===== config.mk =====
export PLATFORM = asap7
export DESIGN_NAME = mux8_rr_sched
export DESIGN_NICKNAME = d
export VERILOG_FILES = /design/src/rtl/mux8_rr_sched.sv
export SDC_FILE = /design/constraint.sdc
export NUM_CORES = 1
export LEC_CHECK = 0
export BUFFER_PORTS_ARGS = -buffer_cell BUFx2_ASAP7_75t_R
export CAP_MARGIN = 20
export CELL_PAD_IN_SITES_DETAIL_PLACEMENT = 0
export CELL_PAD_IN_SITES_GLOBAL_PLACEMENT = 2
export CORE_MARGIN = 1
export CORE_UTILIZATION = 41
export CORNER = BC
export CTS_CLUSTER_DIAMETER = 15
export DETAILED_ROUTE_END_ITERATION = 8
export PLACE_DENSITY = 0.84
export SYNTH_ARGS = -nofsm -noshare
export SYNTH_HDL_FRONTEND = slang
export SYNTH_SLANG_ARGS = --single-unit

===== constraint.sdc =====
# times in ps, capacitances in fF
create_clock -name clk -period 530 [get_ports clk]
set_input_delay 79.5 -clock clk [delete_from_list [all_inputs] [get_ports clk]]
set_output_delay 79.5 -clock clk [all_outputs]
set_load 2 [all_outputs]

===== src/rtl/mux8_rr_sched.sv =====
// ---------------------------------------------------------------------------
// mux8_rr_sched
//   Round-robin scheduler that shares a single 8:1 bit mux among eight
//   requesters. A requester keeps the grant until it drops its request or
//   has held it for MAX_HOLD consecutive cycles. Handover to the next
//   requester happens on the same edge, so there is no idle gap. The
//   selected data bit is registered together with a valid flag.
//
// Ports
//   clk    in   1  rising-edge clock
//   rst_n  in   1  asynchronous active-low reset
//   req    in   8  request per requester (bit k = requester k)
//   din    in   8  data bit per requester (mux inputs)
//   gnt    out  8  registered one-hot grant, zero when idle
//   sel    out  3  registered mux select (index of granted requester)
//   busy   out  1  high while a grant is active
//   y      out  1  registered din[sel], sampled while granted
//   y_vld  out  1  high when y holds a sample taken during a grant
// ---------------------------------------------------------------------------
module mux8_rr_sched #(
   parameter int MAX_HOLD = 4,
   parameter int CNTW     = 4
) (
   input  logic       clk,
   input  logic       rst_n,
   input  logic [7:0] req,
   input  logic [7:0] din,
   output logic [7:0] gnt,
   output logic [2:0] sel,
   output logic       busy,
   output logic       y,
   output logic       y_vld
);

   typedef enum logic {IDLE, GRANT} state_t;

   localparam logic [CNTW-1:0] HOLD_LIMIT = CNTW'(MAX_HOLD);

   state_t            state, state_nxt;
   logic [7:0]        gnt_nxt;
   logic [2:0]        sel_nxt;
   logic [2:0]        ptr, ptr_nxt;
   logic [CNTW-1:0]   hcnt, hcnt_nxt;
   logic              y_nxt, y_vld_nxt;
   logic [2:0]        scan_base;
   logic [2:0]        scan_idx;
   logic [2:0]        win_idx;
   logic              win_found;
   logic              release_now;

   // Round-robin search. In IDLE the scan starts at the stored pointer; in
   // GRANT it starts one past the current owner, which is exactly the value
   // the pointer takes on a release, so the current owner is still eligible
   // but is the last candidate examined. Scanning from the far end down lets
   // the closest requester to the base overwrite the others.
   always_comb begin
      scan_base = (state == GRANT) ? sel + 3'd1 : ptr;
      scan_idx  = 3'd0;
      win_idx   = 3'd0;
      win_found = 1'b0;
      for (int i = 7; i >= 0; i--) begin
         scan_idx = scan_base + 3'(i);
         if (req[scan_idx]) begin
            win_found = 1'b1;
            win_idx   = scan_idx;
         end
      end
   end

   // The owner lets go either voluntarily (request dropped) or because its
   // hold budget is used up.
   assign release_now = (state == GRANT) && (!req[sel] || (hcnt == HOLD_LIMIT));

   // Next-state and next-output logic. Everything defaults to holding its
   // value; IDLE only watches for a winner, GRANT samples the mux every cycle
   // and either keeps counting or hands over / goes idle on release.
   always_comb begin
      state_nxt = state;
      gnt_nxt   = gnt;
      sel_nxt   = sel;
      ptr_nxt   = ptr;
      hcnt_nxt  = hcnt;
      y_nxt     = y;
      y_vld_nxt = y_vld;
      case (state)
         IDLE: begin
            y_vld_nxt = 1'b0;
            if (win_found) begin
               state_nxt = GRANT;
               gnt_nxt   = 8'b1 << win_idx;
               sel_nxt   = win_idx;
               hcnt_nxt  = CNTW'(1);
            end
         end
         GRANT: begin
            y_nxt     = din[sel];
            y_vld_nxt = 1'b1;
            if (release_now) begin
               ptr_nxt = sel + 3'd1;
               if (win_found) begin
                  gnt_nxt  = 8'b1 << win_idx;
                  sel_nxt  = win_idx;
                  hcnt_nxt = CNTW'(1);
               end else begin
                  state_nxt = IDLE;
                  gnt_nxt   = 8'b0;
                  hcnt_nxt  = '0;
               end
            end else begin
               hcnt_nxt = hcnt + CNTW'(1);
            end
         end
         default: begin
            state_nxt = IDLE;
            gnt_nxt   = 8'b0;
            hcnt_nxt  = '0;
         end
      endcase
   end

   // State and output registers. Reset clears everything at once, including
   // the round-robin pointer, even in the middle of a grant.
   always_ff @(posedge clk or negedge rst_n) begin
      if (!rst_n) begin
         state <= IDLE;
         gnt   <= 8'b0;
         sel   <= 3'd0;
         ptr   <= 3'd0;
         hcnt  <= '0;
         y     <= 1'b0;
         y_vld <= 1'b0;
      end else begin
         state <= state_nxt;
         gnt   <= gnt_nxt;
         sel   <= sel_nxt;
         ptr   <= ptr_nxt;
         hcnt  <= hcnt_nxt;
         y     <= y_nxt;
         y_vld <= y_vld_nxt;
      end
   end

   assign busy = (state == GRANT);

endmodule


==> summary.md, run 1 <==
| Metric | Value |
|---|---|
| Ys flop type | `DFFASRHQNx1` |
| Hold WC Path Type | `reg -> reg` |
| Fmax | `2710 MHz` |
| Placed cells | `379` |
| Flop2flop setup slack | `162 ps` |
| Slew Viols, Final | `0` |
| Critical Path Start Type | `flop` |
| Proportion of layout cells with a drive suffix above 1 | `0.360` |
| Fillers | `452` |
| Area Growth Syn to Fin | `12.9%` |
| Grt ovf | `0` |
| Critical path startpoint | `busy$_DFF_PN0_` |
| Post-route DRC | `0` |
| Starting DRT DRC Count | `76` |
| Number of global-route vias before repair | `between 2,000 and 2,500` |
| Largest area contributor in the netlist | `DFFASRHQNx1` |
| Synth Warn # | `1` |
| Final #Nets | `approximately 340` |
| Critical path class | `reg -> reg` |
| Core footprint | `around 80 um2` |
| Clock sink count | `21` |
| Clk Tree Root Cell | `BUFx2` |
| Die X | `11.1 um` |
| # port buffers | `31` |
| # resized after CTS | `0` |
| H-tree levels | `1` |
| Post-route clock period utilization | `0.695` |
| CP required | `563 ps` |
| Mapped Cells | `274` |
| Die area | `123 um2` |
| Slew margin rel. | `0.627` |
| Post-CTS Setup Inserts | `0` |
| FF+latch count, synth | `21` |
| Status | `finished clean` |
| Post-Route Setup TNS | `0 ps` |
| M4 wire len | `around 67 um` |
| DRT Pass-1 Iters | `4` |
| Arrival @ worst endpoint | `402 ps` |
| Max clock buf depth | `2` |
| M3 Wirelength | `roughly 370 um` |
| CTS Buf Count | `3` |
| RD Place Congestion | `0.603` |
| Unrepaired setup endpoints after global routing | `no` |
| Initial Util | `0.420` |
| Synthesized area per cell | `0.123 um2` |
| Drt wl/cell | `between 1.5 and 2 um` |
| Clock Latency Late Sink | `~35 ps` |
| Top-Level Pins | `32` |
| DRT Wirelength | `753 um` |
| M2 wire length | `307 um` |
| Worst reg2reg endpoint | `gnt[1]$_DFFE_PN0P_` |
| Min Tclk post-route | `368 ps` |
| Critical Path Sink Type | `flop` |
| Max_cap viols | `0` |
| FP Rows | `33` |
| Crit path max fanout | `19` |
| # setup viols final | `0` |
| First-pass GRT wire length | `1190 um` |
| Critical path destination | `gnt[1]$_DFFE_PN0P_` |
| Antenna diode count | `0` |
| Vias per cell | `7.09` |
| Syn Std Cell Area | `33.8 um2` |
| Least-Margin Pin Slew | `119 ps` |
| CTS tree | `built` |
| Cts hold-fix bufs | `0` |
| Clock Pin Slew Worst Setup and Hold Paths | `28 ps` |
| Synth area leaders | `DFFASRHQNx1 24%, OA211x2 6.9%, OA21x2 6.0%` |
| Vias | `2,717` |
| Post-DP HPWL | `601 um` |
| Final std cells w/o fill | `383` |
| Post-synthesis async set-or-reset flop share | `1.00` |
| Post-route ant nets | `0` |
| Post-synth cell types | `40` |
| R2R Path Start | `busy$_DFF_PN0_` |
| Reg2Reg Depth | `9` |
| Register area share after synthesis | `0.236` |
| Largest net degree at the start of global routing | `22` |
| Die Height | `11.1 um` |
| Final hold violations | `0` |
| Clk_skew | `~3.3 ps` |
| Synth top area share | `0.236` |
| Total track usage | `0.0748` |
==> area by class of cell <==
type                            instances  area [um2]  area share
Clock buffer                            4       0.452      0.0119
Inverter                               28        1.28      0.0337
Multi-Input combinational cell        211        23.2       0.609
Sequential cell                        21        7.96       0.209
Tap cell                               66        1.92      0.0505
Tie cell                               21       0.919      0.0241
Timing Repair Buffer                   32        2.35      0.0616
==> state kept, by name, summed over array words and instances, names as in the netlist <==
signal	cells
hcnt	4
busy	1
y_vld	1
ptr	3
sel	3
y	1
gnt	8
==> cells in the final DEF, fill, tap and decap left out, types with 3 or more instances in the layout <==
master	synthesis	layout
OA211x2	20	20
AOI211x1	6	6
OAI21x1	5	5
AOI21x1	4	4
INVx1	27	27
XNOR2x2	4	4
NOR2x1	16	16
OR2x2	8	8
AO22x1	3	3
TIEHIx1	1	21
AO21x1	13	13
AND3x1	14	14
OAI22x1	6	6
NAND2x1	17	17
OA21x2	20	20
OR3x1	22	22
BUFx2	8	34
DFFASRHQNx1	21	21
NOR3x1	7	7
AO32x1	5	5
OR4x1	8	8
AND2x2	12	12
==> Yosys cell counts, types with 2 or more instances <==
master / count
AND2x2: 12
AND2x4: 2
AND3x1: 14
AND4x1: 2
AO211x2: 2
AO21x1: 13
AO22x1: 3
AO31x2: 2
AO32x1: 5
AOI211x1: 6
AOI21x1: 4
BUFx2: 8
BUFx6f: 4
DFFASRHQNx1: 21
INVx1: 27
NAND2x1: 17
NAND3x1: 2
NOR2x1: 16
NOR3x1: 7
OA211x2: 20
OA21x2: 20
OA22x2: 2
OAI21x1: 5
OAI22x1: 6
OR2x2: 8
OR3x1: 22
OR4x1: 8
XNOR2x2: 4
==> critical path, cell delays in order, from the launching register on <==
cell         delay [ps]
DFFASRHQNx1          95
NAND2x1              20
OA21x2               36
OA211x2              42
OR4x1                37
AO22x1               28
OR4x2                42
AND2x4               22
AND2x4               16
AO32x1               22
==> worst min path at each step <==
| stage | cells after the start | start | slack (ps) | endpoint |
|---|---|---|---|---|
| floorplan | 1 | gnt[4]$_DFFE_PN0P_ | 37 | gnt[4]$_DFFE_PN0P_ |
| global route | 1 | gnt[7]$_DFFE_PN0P_ | 40 | gnt[7]$_DFFE_PN0P_ |
| CTS | 1 | gnt[4]$_DFFE_PN0P_ | 40 | gnt[4]$_DFFE_PN0P_ |
| detailed placement | 1 | gnt[7]$_DFFE_PN0P_ | 39 | gnt[7]$_DFFE_PN0P_ |
| global placement | 1 | gnt[7]$_DFFE_PN0P_ | 39 | gnt[7]$_DFFE_PN0P_ |
| finish | 1 | gnt[7]$_DFFE_PN0P_ | 39 | gnt[7]$_DFFE_PN0P_ |
==> metal layers <==
layer / vias up / track usage / part of all wire
M2: 1503 / 0.182 / 0.41
M6: 0 / 0 / 0
M5: 0 / 0.00887 / 0.0093
M7: - / 0 / 0
M4: 6 / 0.0200 / 0.089
M1: 1061 / - / -
M3: 147 / 0.150 / 0.49
==> stage by stage <==
| stage | setup WS (ps) | hold slack, ps | cell area (um2) | util |
|---|---|---|---|---|
| after floorplan | 221 | 37.3 | 34.6 | - |
| after global placement | 169 | 39.4 | 37.6 | 0.469 |
| after detailed placement | 164 | 39.3 | 37.6 | 0.469 |
| after CTS | 163 | 39.5 | 38.1 | 0.474 |
| after global routing | 152 | 40.5 | 38.1 | 0.474 |
| final | 162 | 39.3 | 38.1 | 0.474 |
==> logic make-up (layout without fill, tap and decap cells) <==
family          Yosys count  count (layout)  share of synthesized area
compound gates           92              92                      0.337
xor+xnor                  6               6                     0.0289
buf+inv                  41              64                     0.0752
flops                    21              21                      0.236
other cells               1              21                    0.00130
simple gates            113             113                      0.322
Power of run 1 is not shown: default switching activity piles up to over one toggle a cycle in this logic, so the estimate is an artifact.
==> run 2, diff against run 1 <==
CORE_UTILIZATION = 38   (was 41)
PLACE_DENSITY = 0.79   (was 0.84)
clock period = 380 ps   (was 530 ps; I/O delays follow)
==> run 2 against run 1 <==
Worst hold slack worse by 17 ps. Critical path depth up 1. Core utilization down 2.9 points. Via count down 1.6%. Largest cell class unchanged. Register-to-register slack worse by 130 ps. Wire length down 0.13%. Die area up 6.4%. Setup slack worse by 130 ps. Clock skew up 1.9 ps. Highest routed layer unchanged. Critical endpoint unchanged. First-iteration DRC count down 37%. Clock-buffer cell count down 1.
==> summary.md, run 2 (synthesized netlist as in run 1, its figures left out) <==
| Metric | Value |
|---|---|
| Clock Latency Late Sink | `37 ps` |
| Worst path bufs/invs | `1` |
| Final #Nets | `between 300 and 400` |
| CP dominant cell by count | `AND2x4` |
| FP Rows | `34` |
| Clk Tree Root Cell | `BUFx2` |
| Highest-count cells in the layout ignoring fill and taps | `34 x BUFx2, 27 x INVx1, 22 x OR3x1` |
| Largest regs | `gnt (8), hcnt (4)` |
| Total track usage | `0.0693` |
| Slew Viols, Final | `0` |
| First-pass GRT wire length | `1220 um` |
| Die Height | `between 10 and 15 um` |
| Critical Path Start Type | `flop` |
| Top-Level Pins | `32` |
| Clock sink count | `21` |
| Clock Pin Slew Worst Setup and Hold Paths | `31 ps` |
| Area Growth Syn to Fin | `13.6%` |
| Final std cells w/o fill | `slightly below 400` |
| Slew margin rel. | `0.759` |
| Max clock buf depth | `2` |
| Most common cell after layout, fill and taps aside | `BUFx2` |
| Least-Margin Pin Slew | `roughly 77 ps` |
| Post-DP HPWL | `a little over 600 um` |
| Core footprint | `about 86 um2` |
| Clk_skew | `approximately 5 ps` |
| Critical Path Sink Type | `flop` |
| Post-route DRC | `0` |
| Status | `finished clean` |
| CTS Buf Count | `3` |
| Proportion of layout cells with a drive suffix above 1 | `0.368` |
| H-tree levels | `1` |
| # setup viols final | `0` |
| Min Tclk post-route | `351 ps` |
| DRT Wirelength | `752 um` |
| Critical path class | `reg -> reg` |
| Vias per cell | `6.87` |
| # resized after CTS | `0` |
| # port buffers | `31` |
| Vias | `2,674` |
| CTS tree | `built` |
| Worst path max stage delay | `between 70 and 80 ps` |
| Crit path max fanout | `11` |
| Worst hold slack | `22.2 ps` |
| Die X | `11.4 um` |
| Max_cap viols | `0` |
| Fillers | `508` |
| Crit path cell chain | `INVx5, NAND2x1, AND3x1, OA21x2, OR4x1, AO22x1, OR4x2, AND2x4, AND2x4, AO32x1` |
| Largest net degree at the start of global routing | `22` |
| Number of global-route vias before repair | `2,541` |
| Place WS | `40.6 ps` |
| Hold WC Path Type | `in -> async` |
| Reg2Reg Depth | `10` |
| Drt wl/cell | `between 1.5 and 2 um` |
| Placed cells | `385` |
| CP delay by family, top | `simple AND/OR/NAND/NOR gates` |
| PnR worst setup slack | `29.1 ps` |
| Post-route ant nets | `0` |
| Biggest register | `gnt` |
| Arrival @ worst endpoint | `383 ps` |
| Antenna diode count | `0` |
| RD Place Congestion | `approximately 0.55` |
| Critical-path top delay cell | `DFFASRHQNx1` |
| Post-route clock period utilization | `0.923` |
| Final hold violations | `0` |
| Max reg flops | `8` |
| Unrepaired setup endpoints after global routing | `no` |
| Post-Route Setup TNS | `0 ps` |
| Post-CTS Setup Inserts | `0` |
| CP required | `412 ps` |
| Cts hold-fix bufs | `0` |
| Die area | `131 um2` |
| Fmax | `approximately 2900 MHz` |
| Starting DRT DRC Count | `48` |
| Grt ovf | `0` |
| Initial Util | `0.391` |
| Critical path depth | `10` |
| DRT Pass-1 Iters | `2` |
[run 2: area by class of cell]
cell class | instances | area, um2 | share of cell area
multi-input cells | 211 | 23.2 | 0.605
flip-flops and latches | 21 | 7.96 | 0.208
repair buffers | 36 | 2.70 | 0.0703
well taps | 68 | 1.98 | 0.0517
inverters | 28 | 1.28 | 0.0334
tie cells | 21 | 0.919 | 0.0239
clock buffers | 3 | 0.219 | 0.00570
clock inverters | 1 | 0.0875 | 0.00228
[run 2: final timing paths]
| kind | from | end | slack (ps) |
|---|---|---|---|
| min in group clk | gnt[7]$_DFFE_PN0P_ | gnt[7]$_DFFE_PN0P_ | 39 |
| hold reg to reg | gnt[7]$_DFFE_PN0P_ | gnt[7]$_DFFE_PN0P_ | 39 |
| max in group asynchronous | rst_n | gnt[6]$_DFFE_PN0P_ | 337 |
| setup / recovery | busy$_DFF_PN0_ | gnt[1]$_DFFE_PN0P_ | 29 |
| setup reg to reg | busy$_DFF_PN0_ | gnt[1]$_DFFE_PN0P_ | 29 |
| hold / removal | rst_n | y$_DFFE_PN0P_ | 22 |
[run 2: through the flow]
| stage | instance area (um2) | utilization |
|---|---|---|
| 2_1_floorplan | 34.6 | - |
| 3_3_place_gp | 38.1 | 0.441 |
| 3_5_place_dp | 38.1 | 0.441 |
| 4_1_cts | 38.4 | 0.445 |
| 5_1_grt | 38.4 | 0.445 |
| 6_report | 38.4 | 0.445 |
[run 2: worst register-to-register path: cells and delay by family (launching register included)]
family,cells,stage delay (ps)
DFF,1,77
buffers and inverters,1,21
AOI/OAI and AO/OA,3,72
and+or+nand+nor,6,177
[run 2: layer usage]
layer | track usage | vias to the layer above | wire (um)
M1 | - | 1069 | -
M6 | 0 | 0 | 0
M7 | 0 | - | 0
M5 | 0.0134 | 0 | 9
M4 | 0.0123 | 9 | 61
M3 | 0.143 | 131 | 367
M2 | 0.167 | 1465 | 314
Power of run 2 is left out for the same reason.
==> run 3, diff against run 2 <==
ABC_AREA = 1   (was default)
PLACE_DENSITY = 0.8   (was 0.79)
==> run 3 against run 2 <==
Clock-buffer cell count up 1. Maximum frequency fell by 1.0%. Cell count rose by 13%. Wire length decreased by 4.7%. Final area up 8.3%. Via count decreased by 2.1%. Sequential share of layout area is 1.6 points lower. Synthesized cell count increased by 15%. Register-to-register slack worse by 4 ps. Synthesized area rose by 7.5%. Non-clock buffer count is 2 higher. Highest routed layer unchanged.
==> summary.md, run 3 <==
| Metric | Value |
|---|---|
| DRT Wirelength | `717 um` |
| Final hold violations | `0` |
| Post-route ant nets | `0` |
| Unrepaired setup endpoints after global routing | `no` |
| Largest area contributor in the netlist | `DFFASRHQNx1` |
| CP required | `403 ps` |
| Slew Viols, Final | `0` |
| DRT Pass-1 Iters | `4` |
| RD Place Congestion | `0.534` |
| Die X | `11.8 um` |
| Cts hold-fix bufs | `0` |
| Core footprint | `roughly 92 um2` |
| Clk_skew | `2.54 ps` |
| Vias | `2,617` |
| Synth Warn # | `1` |
| Synth area leaders | `DFFASRHQNx1 22%, OAI21x1 14%, NAND2x1 13%` |
| Largest net degree at the start of global routing | `22` |
| Die Height | `11.8 um` |
| Most common cell after layout, fill and taps aside | `NAND2x1` |
| FF+latch count, synth | `21` |
| Proportion of layout cells with a drive suffix above 1 | `0.249` |
| Least-Margin Pin Slew | `73.3 ps` |
| Register area share after synthesis | `0.219` |
| Number of global-route vias before repair | `between 2,000 and 3,000` |
| Antenna diode count | `0` |
| Initial Util | `0.395` |
| Clk Tree Root Cell | `BUFx2` |
| # setup viols final | `0` |
| Starting DRT DRC Count | `34` |
| Slew margin rel. | `0.771` |
| Post-Route Setup TNS | `0 ps` |
| Critical Path Start Type | `flop` |
| Post-synthesis async set-or-reset flop share | `1.00` |
| Max clock buf depth | `2` |
| Post-synth top cells | `55 x NAND2x1, 47 x INVx1, 44 x OAI21x1` |
| Vias per cell | `5.95` |
| Highest-count cells in the layout ignoring fill and taps | `54 x NAND2x1, 47 x INVx1, 44 x OAI21x1` |
| Synthesized area per cell | `0.115 um2` |
| Max_cap viols | `0` |
| # resized after CTS | `0` |
| Die area | `between 100 and 150 um2` |
| FP Rows | `35` |
| Fmax | `2820 MHz` |
| Crit path max fanout | `16` |
| Syn Std Cell Area | `36.3 um2` |
| Mapped Cells | `approximately 320` |
| Max reg flops | `8` |
| CTS Buf Count | `3` |
| Post-DP HPWL | `between 600 and 700 um` |
| Post-synth cell types | `30` |
| Min Tclk post-route | `354 ps` |
| Critical path class | `reg -> reg` |
| H-tree levels | `1` |
| Drt wl/cell | `1.63 um` |
| Top-Level Pins | `32` |
| Largest regs | `gnt (8), hcnt (4)` |
| Hold WC Path Type | `in -> async` |
| Ys flop type | `DFFASRHQNx1` |
| Clock sink count | `21` |
| First-pass GRT wire length | `about 1200 um` |
| Grt ovf | `0` |
| Area Growth Syn to Fin | `14.5%` |
| # port buffers | `31` |
| Total track usage | `0.0659` |
| Clock Latency Late Sink | `35 ps` |
| Flop2flop setup slack | `26 ps` |
| Synth top area share | `0.219` |
| Clock Pin Slew Worst Setup and Hold Paths | `between 20 and 30 ps` |
| Final #Nets | `just under 400` |
| Status | `finished clean` |
| CTS tree | `built` |
| Arrival @ worst endpoint | `377 ps` |
| Post-CTS Setup Inserts | `0` |
| Top-count cell post-synth | `NAND2x1` |
| Post-route DRC | `0` |
| Critical Path Sink Type | `flop` |
| Post-route clock period utilization | `0.933` |
| Biggest register | `gnt` |
==> run 3: cell count changes in the layout (fill, tap and decap cells not counted), sizes merged, moves of 9 or more <==
cell | before | now
INV | 29 | 51
NOR2 | 16 | 45
OR3 | 23 | 2
AND3 | 14 | 1
OAI21 | 5 | 44
OA21 | 20 | 10
OR4 | 9 | 0
OA211 | 20 | 0
NAND2 | 17 | 60
AOI21 | 4 | 29
==> run 3: kinds of logic after synthesis <==
logic type | count (synthesis) | synth area share
DFF | 21 | 0.219
buffers and inverters | 59 | 0.0900
and+or+nand+nor | 125 | 0.331
other | 1 | 0.00121
AOI/OAI and AO/OA | 103 | 0.327
xor gates and xnor gates | 7 | 0.0309
==> run 3: worst paths after layout <==
| check | start | end | cells after the start |
|---|---|---|---|
| hold / removal | rst_n | gnt[3]$_DFFE_PN0P_ | 1 |
| setup reg to reg | sel[0]$_DFFE_PN0P_ | sel[2]$_DFFE_PN0P_ | 15 |
| hold reg to reg | ptr[2]$_DFFE_PN0P_ | ptr[2]$_DFFE_PN0P_ | 1 |
| setup / recovery | sel[0]$_DFFE_PN0P_ | sel[2]$_DFFE_PN0P_ | 15 |
| max in group asynchronous | rst_n | ptr[2]$_DFFE_PN0P_ | 1 |
| min in group clk | ptr[2]$_DFFE_PN0P_ | ptr[2]$_DFFE_PN0P_ | 1 |
==> run 3: metal layers <==
metal,part of all wire,up-vias,wire length [um],global-route usage
M6,0,0,0,0
M2,0.43,1411,306,0.157
M7,0,-,0,0
M3,0.50,78,359,0.137
M4,0.042,25,30,0.00994
M1,-,1103,-,-
M5,0.029,0,21,0.0148
==> run 3: cell type report <==
cell class              count  area, um2
clock buffers               4      0.292
fillers                   513       50.3
inverters                  51       2.33
multi-input cells         235       25.1
flip-flops and latches     21       7.96
well taps                  70       2.04
tie cells                  21      0.919
repair buffers             38       2.93
==> run 3: critical path, stage by stage (launching register included) <==
cell	delay (ps)
DFFASRHQNx1	69
INVx3	20
NAND2x1	15
NAND2x2	35
NAND2x2	19
NAND2x2	26
NOR2x2	13
OAI21x1	13
NAND2x1	18
INVx1	10
AND3x2	23
NAND2x2	11
INVx2	8
NOR2x1	21
OAI21x1	14
OA21x2	18
==> run 3: through the flow <==
step / setup slack [ps] / hold WS, ps / utilization / std cells / cell area [um2]
6_report: 25.5 / 26.0 / 0.452 / 440 / 41.6
5_1_grt: 7.00 / 24.6 / 0.452 / 440 / 41.6
4_1_cts: 15.3 / 27.6 / 0.452 / 440 / 41.5
3_5_place_dp: 19.0 / 46.6 / 0.449 / 436 / 41.2
3_3_place_gp: 23.0 / 46.8 / 0.449 / 436 / 41.2
2_1_floorplan: 61.6 / 40.1 / - / 336 / 37.2
Power of run 3 is left out for the same reason.
